$ cat src/rtl/gray_conv_pkg.sv
// gray_conv_pkg: mode encoding and pipeline latency shared by the Gray converter pipeline
package gray_conv_pkg;
    typedef enum logic {MODE_B2G = 1'b0, MODE_G2B = 1'b1} conv_mode_e;
    localparam int GC_LATENCY = 2;
endpackage

$ cat src/rtl/gray_conv_core.sv
// gray_conv_core: combinational binary<->Gray conversion selected by mode
module gray_conv_core
    import gray_conv_pkg::*;
#(
    parameter int WIDTH = 4
) (
    input  logic [WIDTH-1:0] data,
    input  conv_mode_e       mode,
    output logic [WIDTH-1:0] result
);
    logic [WIDTH-1:0] bin;
    // Gray->binary is a running XOR from the MSB down; binary->Gray is a shifted XOR
    always_comb begin
        bin = '0;
        bin[WIDTH-1] = data[WIDTH-1];
        for (int i = WIDTH - 2; i >= 0; i--) bin[i] = bin[i+1] ^ data[i];
        result = (mode == MODE_G2B) ? bin : data ^ (data >> 1);
    end
endmodule

$ cat src/rtl/gray_conv_pipe.sv
// gray_conv_pipe: two-stage valid/ready binary<->Gray converter with saturating transfer counter
module gray_conv_pipe
    import gray_conv_pkg::*;
#(
    parameter int WIDTH = 4,
    parameter int CNT_W = 16
) (
    input  logic             clk,
    input  logic             rst_n,
    input  logic             in_valid,
    output logic             in_ready,
    input  logic [WIDTH-1:0] in_data,
    input  logic             in_mode,
    output logic             out_valid,
    input  logic             out_ready,
    output logic [WIDTH-1:0] out_data,
    output logic             out_mode,
    output logic [WIDTH-1:0] out_orig,
    output logic [CNT_W-1:0] conv_count
);
    logic             s1_valid_q, s1_valid_d, s2_valid_q, s2_valid_d;
    logic [WIDTH-1:0] s1_data_q, s1_data_d, s2_data_q, s2_data_d, s2_orig_q, s2_orig_d;
    logic [WIDTH-1:0] conv_data;
    conv_mode_e       s1_mode_q, s1_mode_d, s2_mode_q, s2_mode_d;
    logic [CNT_W-1:0] cnt_q, cnt_d;
    logic             s1_adv, s2_adv, s1_load, s2_load;

    gray_conv_core #(.WIDTH(WIDTH)) u_core (
        .data  (s1_data_q),
        .mode  (s1_mode_q),
        .result(conv_data)
    );

    // Stage advance and next state; data registers only reload when a valid word moves in
    always_comb begin
        s2_adv     = !s2_valid_q || out_ready;
        s1_adv     = !s1_valid_q || s2_adv;
        s1_load    = s1_adv && in_valid;
        s2_load    = s2_adv && s1_valid_q;
        s1_valid_d = s1_adv ? in_valid : s1_valid_q;
        s1_data_d  = s1_load ? in_data : s1_data_q;
        s1_mode_d  = s1_load ? conv_mode_e'(in_mode) : s1_mode_q;
        s2_valid_d = s2_adv ? s1_valid_q : s2_valid_q;
        s2_data_d  = s2_load ? conv_data : s2_data_q;
        s2_orig_d  = s2_load ? s1_data_q : s2_orig_q;
        s2_mode_d  = s2_load ? s1_mode_q : s2_mode_q;
        cnt_d      = (s2_valid_q && out_ready && cnt_q != '1) ? cnt_q + CNT_W'(1) : cnt_q;
    end

    // Pipeline and counter registers; reset discards any in-flight words
    always_ff @(posedge clk or negedge rst_n) begin
        if (!rst_n) begin
            s1_valid_q <= 1'b0;
            s1_data_q  <= '0;
            s1_mode_q  <= MODE_B2G;
            s2_valid_q <= 1'b0;
            s2_data_q  <= '0;
            s2_orig_q  <= '0;
            s2_mode_q  <= MODE_B2G;
            cnt_q      <= '0;
        end else begin
            s1_valid_q <= s1_valid_d;
            s1_data_q  <= s1_data_d;
            s1_mode_q  <= s1_mode_d;
            s2_valid_q <= s2_valid_d;
            s2_data_q  <= s2_data_d;
            s2_orig_q  <= s2_orig_d;
            s2_mode_q  <= s2_mode_d;
            cnt_q      <= cnt_d;
        end
    end

    assign in_ready   = s1_adv;
    assign out_valid  = s2_valid_q;
    assign out_data   = s2_data_q;
    assign out_orig   = s2_orig_q;
    assign out_mode   = s2_mode_q;
    assign conv_count = cnt_q;
endmodule

$ cat config.mk
export PLATFORM = asap7
export DESIGN_NAME = gray_conv_pipe
export DESIGN_NICKNAME = d
export VERILOG_FILES = /design/src/rtl/gray_conv_pkg.sv /design/src/rtl/gray_conv_core.sv /design/src/rtl/gray_conv_pipe.sv
export SDC_FILE = /design/constraint.sdc
export NUM_CORES = 1
export LEC_CHECK = 0
export BUFFER_PORTS_ARGS = -buffer_cell BUFx2_ASAP7_75t_R
export CORE_ASPECT_RATIO = 1.2
export CORE_UTILIZATION = 30
export CORNER = BC
export DETAILED_ROUTE_END_ITERATION = 8
export GPL_TIMING_DRIVEN = 0
export HOLD_SLACK_MARGIN = 5.0
export PLACE_DENSITY = 0.6
export SETUP_SLACK_MARGIN = 40.0
export SYNTH_ARGS = -nofsm -noshare
export SYNTH_HDL_FRONTEND = slang
export SYNTH_SLANG_ARGS = --single-unit
$ cat constraint.sdc
# times in ps, capacitances in fF
create_clock -name clk -period 430 [get_ports clk]
set_input_delay 21.5 -clock clk [delete_from_list [all_inputs] [get_ports clk]]
set_output_delay 21.5 -clock clk [all_outputs]
set_load 5 [all_outputs]
# Word-level counts from Yosys, hierarchy flattened
# Index checks and enable logic that the tools add are counted.
# word_totals
inputBits,9
regBits,32
# op_classes
n_eq_ne,1
n_addsub,1
bitwise_logic,4
reduce_logical,8
n_mux,1
# ops
op,n
$add 16x1->16 const B,1
$ne 16x16->1 const B,1
$logic_and 1x1->1,4
$mux 4,1
$xor 4x3->4,1
$xor 1x1->1,3
$logic_not 1->1,2
$logic_or 1x1->1,2

# Logic depth before layout (Yosys ltp)
# Gate-level depths: netlist of run 1.
# logic_depth
depth_word,4
mapped_depth,6
depth_no_buf,4

# Cells and area by module
# A second synthesis of run 1 with hierarchy kept.
# hier_totals
cells_unflattened,157
area_unflattened_um2,23.182
# modules_own_cells
module,cells_per_inst,n_inst,area_each_um2
gray_conv_pipe,149,1,22.060
gray_conv_core,8,1,1.123

# Worst setup path after synthesis of run 1
# Ideal clock, no wire load.
# synth_path
path_type,register to register
start,register cnt_q[2] (netlist: conv_count[2])
end,register cnt_q[9] (netlist: conv_count[9])
t_arrival_ps,174.6
setup_ps,15.6
setup_slack_ps,239.8
t_required_ps,414.4
stages_incl_launch_ff,6
period_less_slack_ps,190.2
cell_sequence,DFFASRHQNx1 OR4x2 OR4x1 BUFx6f OR4x1 XNOR2x1
# synth_between
elab_chain_cells,2
# synth_rtl
element,line,text
start: declaration,gray_conv_pipe.sv:25,"logic [CNT_W-1:0] cnt_q, cnt_d;"
start signal: assignment,gray_conv_pipe.sv:69,cnt_q <= cnt_d;
branches (longest 2 deep; another with $add 16x1->16),n/a,
# Several ways; the timed one is not identified.
# A chain may end at the register's enable or synchronous reset.

# Worst setup path in the final report of run 1
# layout_path
start,register cnt_q[2] (netlist: conv_count[2])
end,register cnt_q[13] (netlist: conv_count[13])
# The elaborated chain is that of the path after synthesis.

==> qor.csv, run 1 <==
metric;value;unit
status;finished, final reports clean;
period utilisation layout;47.05;%
total of max-cap violations;0;
r2r startpoint;conv_count[2];
Synth Flop Type;DFFASRHQNx1;
CTS max path bufs;2;
nets;248;
Synth top area share;50.72;%
Hold Worst Slack;7.671;ps
antenna fix cells;0;
Post-synth top cells;31 x DFFASRHQNx1, 28 x INVx1;
XOR/XNOR share of the synthesized area;8.559;%
most numerous cell in the Yosys netlist;DFFASRHQNx1;
cells along the critical path;OR4x2, OR4x1, BUFx6f, OR3x1, AOI22x1;
CP max stage delay;55;ps
Hold Startpoint;in_data[0];
CTS Buf Count;5;
leakage;14.83;nW
Die ar.;116.5;um2
TNS Setup;0;ps
ys async rst share;100.0;%
M2 WL;136;um
Final Cell Area;30.75;um2
routability cong.;0.5148;
# H-tree levels;2;
adder-cell share of the synthesized area;0;%
largest net degree at the start of global routing;32;
Ports;36;
crit path kind;reg -> reg;
synth top area cells;DFFASRHQNx1 51%, INVx1 5.3%, XNOR2x2 4.8%;
post-placement cell area;29.07;um2
Rows;35;
Initial Util;30.68;%
first-pass GRT wire length;650;um
Via Count;1551;
simple logic cell fraction of the synthesized area;22.22;%
Tot Pwr;404.1;uW
synthesized area;23.17;um2
die height;11.63;um
total clock sinks;31;
critical path data required time;454;ps
dominant cell type by area after synthesis;DFFASRHQNx1;
Post-DRT Antenna Nets;0;
slew of the pin with the lowest slew margin;104.0;ps
critical path's slowest cell;DFFASRHQNx1;
vias per std cell;5.003;
fin. max-slew vios;0;
sequential-to-total area share from yosys stat;50.72;%
post-synthesis register bit count;31;
number of library cell types mapped by synthesis;26;
die width;10.02;um
WL M3;201;um
Setup crit start;conv_count[2];
VDD IR max;2646;uV
DR iter-0 viols;25;
DP HPWL;301.3;um
area delta synth->final;32.72;%
synthesis warning total;1;
Worst-path clk slew;23;ps
Fmax;4.943;GHz
overall routing resource usage;4.413;%
root buf cell;BUFx2;
CP max FO;8;
Final Core Density;40.71;%
core area;75.52;um2
clock skew;3.158;ps
CP Capture Type;flop;
Mapped Cells;155;
layout cell share with drive strength beyond 1;37.08;%
vias in the first global route;1469;
Post-CTS Resized;0;
CTS tree;done;
Post-Syn Area per Cell;0.1495;um2
Pre-Repair DR Iteration Count;2;
min Tclk post-route;202.3;ps
worst min path class;in -> reg;
final setup vio count;0;
DR DRC count;0;
final hold vios;0;
total power divided by cell area;13140;nW/um2
wire length on M4;36;um
Compound-Gate Fraction of Synth Area;10.76;%
unrepaired setup endpoints after global routing;no;
Port Buffers;35;
DR WL/cell;1.261;um
Max-Slew Margin vs Limit;67.50;%
main combinational cell family by area after synthesis;simple AND/OR/NAND/NOR gates;
WP data arrival;226;ps
Clk Latency, worst-skew pair;37;ps
Remaining Overflow, GRT;0;
type of origin of the critical path;flop;
Routed WL;391;um
final cells by class:
type                    instances  area (um2)
fillers                       415       44.78
flip-flops and latches         31       11.75
multi-input cells              89       9.623
repair buffers                 47       3.426
well taps                      70       2.041
tie cells                      31       1.356
inverters                      28       1.225
clock buffers                   7      0.7144
plain buffers                   6      0.5249
clock inverters                 1     0.08748
metal layers:
metal  share of wire [%]  up-vias  track usage [%]
M7                     0        -                0
M6                     0        0                0
M5                   4.1        0            1.755
M4                   9.2       19            2.289
M3                    51       62            9.021
M2                    35      846            8.579
M1                     -      624                -
cells by family (layout without fill, tap and decap cells):
family | count (synthesis) | in the layout
simple gates | 53 | 53
other cells | 1 | 31
buf+inv | 34 | 89
compound gates | 24 | 24
flops | 31 | 31
xor+xnor | 12 | 12
per-stage QoR:
step | std cells | setup WS (ps)
after floorplan | 185 | 239.8
after global placement | 290 | 233.1
after detailed placement | 290 | 234.2
after CTS | 307 | 229.0
after global routing | 310 | 223.1
final | 310 | 227.7
what timing repair did:
action | 4_1_cts | 5_1_grt
hold endpoints to repair | 38 | 3
setup buffers | 0 | 0
hold buffers | 9 | 3
cells in the final DEF, fill, tap and decap left out:
cell and instances:
XOR2x2 1, NAND2x1 9, DFFASRHQNx1 31, OR3x1 9, OA21x2 9, BUFx3 1, BUFx8 2, BUFx2 56
INVx1 28, NOR2x1 9, AND2x2 3, TIEHIx1 31, AOI21x1 3, AND4x1 1, BUFx6f 1, OR5x1 1
OR4x2 2, XNOR2x2 7, OAI21x1 4, OR4x1 9, AOI22x1 1, INVx4 1, OR2x2 5, XNOR2x1 4
AND3x1 1, NOR2x2 1, NOR3x1 3, AO21x1 7
where the power goes:
| group | internal, mW | switching (mW) | leakage (nW) |
|---|---|---|---|
| registers | 0.132 | 0.0246 | 3.71 |
| logic | 0.0763 | 0.0932 | 10.5 |
| clock network | 0.0379 | 0.0397 | 0.587 |
| total | 0.247 | 0.157 | 14.8 |
worst max-delay path, delay by kind of cell (launching register included):
| kind | cells | cell delay (ps) |
|---|---|---|
| and+or+nand+nor | 3 | 103 |
| AOI/OAI and AO/OA | 1 | 13 |
| DFF | 1 | 55 |
| buffers and inverters | 1 | 16 |
sequential cells by signal, indices dropped and copies added (netlist names):
register	cells
s1_data_q	4
out_valid	1
s1_valid_q	1
conv_count	16
out_data	4
s1_mode_q	1
out_orig	3
out_mode	1
worst paths after layout:
path | endpoint | slack, ps | cells past startpoint
min | s1_data_q[0] | 8 | 3
min reg2reg | conv_count[15] | 40 | 1
max reg2reg | conv_count[13] | 228 | 5
min in group asynchronous | out_orig[0] | 9 | 2
max | conv_count[13] | 228 | 5
max in group asynchronous | conv_count[8] | 399 | 2
Power figures use the tool's default switching activity.
==> run 2: changes to the inputs <==
- PLACE_DENSITY: 0.6 -> 0.62
- clock period: 430 -> 170 ps (I/O delays scaled with it)
==> run 2 against run 1 <==
Against the previous run:
- the run now ends with setup timing unresolved
- worst setup slack got worse by 240 ps
- utilization rose by 11 points
- sequential share of layout area is 7.9 points lower
- clock skew down 0.55 ps
- clock power up 150%
- maximum frequency rose by 14%
- clock-buffer cell count up 1
- critical path depth unchanged
- combinational power rose to 4.1 times the previous value
- die area did not move
- register-to-register slack got worse by 240 ps
- via count rose by 19%
- critical path type unchanged
- highest routed layer unchanged
==> qor.csv, run 2 (synthesis gave the netlist of run 1 again) <==
metric;value;unit
status;complete, but fails checks;
failing checks;setup timing;
unrepaired setup endpoints after global routing;yes;
Final WS setup;-8.064;ps
Top Metal Used;M5;
Rows;35;
clock skew;2.609;ps
die height;11.63;um
overall routing resource usage;5.231;%
min Tclk post-route;178.1;ps
DR WL/cell;1.299;um
WP data arrival;202;ps
M2 WL;175;um
Max-Slew Margin vs Limit;68.59;%
largest net degree at the start of global routing;32;
critical path's slowest cell;DFFASRHQNx1;
total power divided by cell area;32810;nW/um2
first-pass GRT wire length;784;um
dpl cells;290;
nets;306;
Cell Count, Final, Fillers Out;368;
final setup vio count;10;
Final Core Density;51.35;%
Initial Util;30.68;%
VDD IR max;6242;uV
total of max-cap violations;0;
Die ar.;116.5;um2
routability cong.;0.5263;
die width;10.02;um
CP max FO;3;
period utilisation layout;104.7;%
cells along the critical path;OR4x2, BUFx3, BUFx3, OR5x1, XNOR2x2;
number of flip-flops in the largest register;16;
Placement Setup Slack;-25.54;ps
Crit path max-delay family;simple AND/OR/NAND/NOR gates;
WL M3;243;um
crit path kind;reg -> reg;
CTS Buf Count;5;
DR iter-0 viols;43;
antenna fix cells;0;
layout cell share with drive strength beyond 1;58.39;%
most frequent CP cell;BUFx3;
Remaining Overflow, GRT;0;
root buf cell;BUFx2;
Setup crit start;conv_count[1];
CP max stage delay;46;ps
wire length on M4;35;um
type of origin of the critical path;flop;
DP HPWL;298.6;um
fin. max-slew vios;0;
Clk Latency, worst-skew pair;37;ps
area delta synth->final;67.40;%
DR DRC count;0;
# H-tree levels;2;
Via Count;1848;
Ports;36;
Pre-Repair DR Iteration Count;3;
worst min path class;in -> async;
CTS tree;done;
Port Buffers;35;
r2r startpoint;conv_count[1];
CTS max path bufs;2;
vias per std cell;5.022;
critical path data required time;194;ps
leakage;23.96;nW
Fmax;5.616;GHz
Post-DRT Antenna Nets;0;
most frequent cells in the layout;44 x BUFx3, 41 x BUFx2, 31 x BUFx6f, 31 x DFFASRHQNx1, 31 x TIEHIx1;
most common cell after layout, fill and taps aside;BUFx3;
CP Capture Type;flop;
vias in the first global route;1789;
worst path bufs/invs;2;
core area;75.52;um2
Worst-path clk slew;22;ps
total clock sinks;31;
slew of the pin with the lowest slew margin;100.5;ps
final hold vios;0;
Routed WL;478;um
run 2: changes by cell type in the layout (fill, tap and decap cells not counted), moves of 6 or more:
| cell | before | now |
|---|---|---|
| INVx3 | 0 | 6 |
| NAND2x2 | 0 | 6 |
| BUFx6f | 1 | 31 |
| BUFx2 | 56 | 41 |
| INVx1 | 28 | 11 |
| BUFx3 | 1 | 44 |
| NAND2x1 | 9 | 3 |
| INVx2 | 0 | 10 |
run 2: final timing paths:
kind | endpoint | slack, ps | depth (start not counted)
worst max-delay path | conv_count[6] | -8 | 5
worst min register to register | out_data[1] | 49 | 2
min in group clk | s1_data_q[2] | 7 | 4
worst min-delay path | out_orig[0] | 6 | 3
worst max register to register | conv_count[6] | -8 | 5
max in group asynchronous | conv_count[12] | 139 | 3
run 2: layout make-up:
| cell class | count | area (um2) |
|---|---|---|
| Multi-Input combinational cell | 90 | 10.32 |
| Tie cell | 31 | 1.356 |
| Sequential cell | 31 | 11.75 |
| Timing Repair Buffer | 104 | 10.22 |
| Fill cell | 410 | 36.74 |
| Clock buffer | 8 | 0.7873 |
| Tap cell | 70 | 2.041 |
| Buffer | 6 | 0.6998 |
| Inverter | 28 | 1.604 |
run 2: tightest hold or removal path, stage by stage:
cell,delay [ps]
BUFx2,10
BUFx2,11
BUFx2,43
run 2: stage by stage:
| stage | instance area (um2) | hold slack, ps | TNS, ps | total power, mW |
|---|---|---|---|---|
| after CTS | 36.86 | 5.938 | -60.91 | 1.236 |
| final | 38.78 | 6.033 | -49.20 | 1.272 |
| after global routing | 38.78 | 5.177 | -89.04 | 1.314 |
| after global placement | 29.45 | 22.07 | -215.3 | 0.8377 |
| after detailed placement | 29.45 | 22.80 | -223.8 | 0.8406 |
| after floorplan | 24.86 | -8.404 | -137.3 | 0.7362 |
run 2: power breakdown:
part | internal, mW | leakage [nW] | switching, mW
clock network | 0.0996 | 0.565 | 0.0920
logic | 0.382 | 19.7 | 0.321
registers | 0.335 | 3.71 | 0.0427
run 2: per-layer routing:
metal  up-vias  GRT usage [%]
M1         742              -
M2        1004          10.52
M3          79          10.71
M4          23          1.866
M5           0          2.507
M6           0              0
M7           -              0
run 2: timing repair:
action                     in CTS  in global routing
gates cloned                    2                  0
hold buffers                   16                  3
resized for setup              77                 19
hold endpoints to repair       39                  3
setup endpoints to repair      45                 49
setup buffers                  38                 11
pin swaps                      18                 10
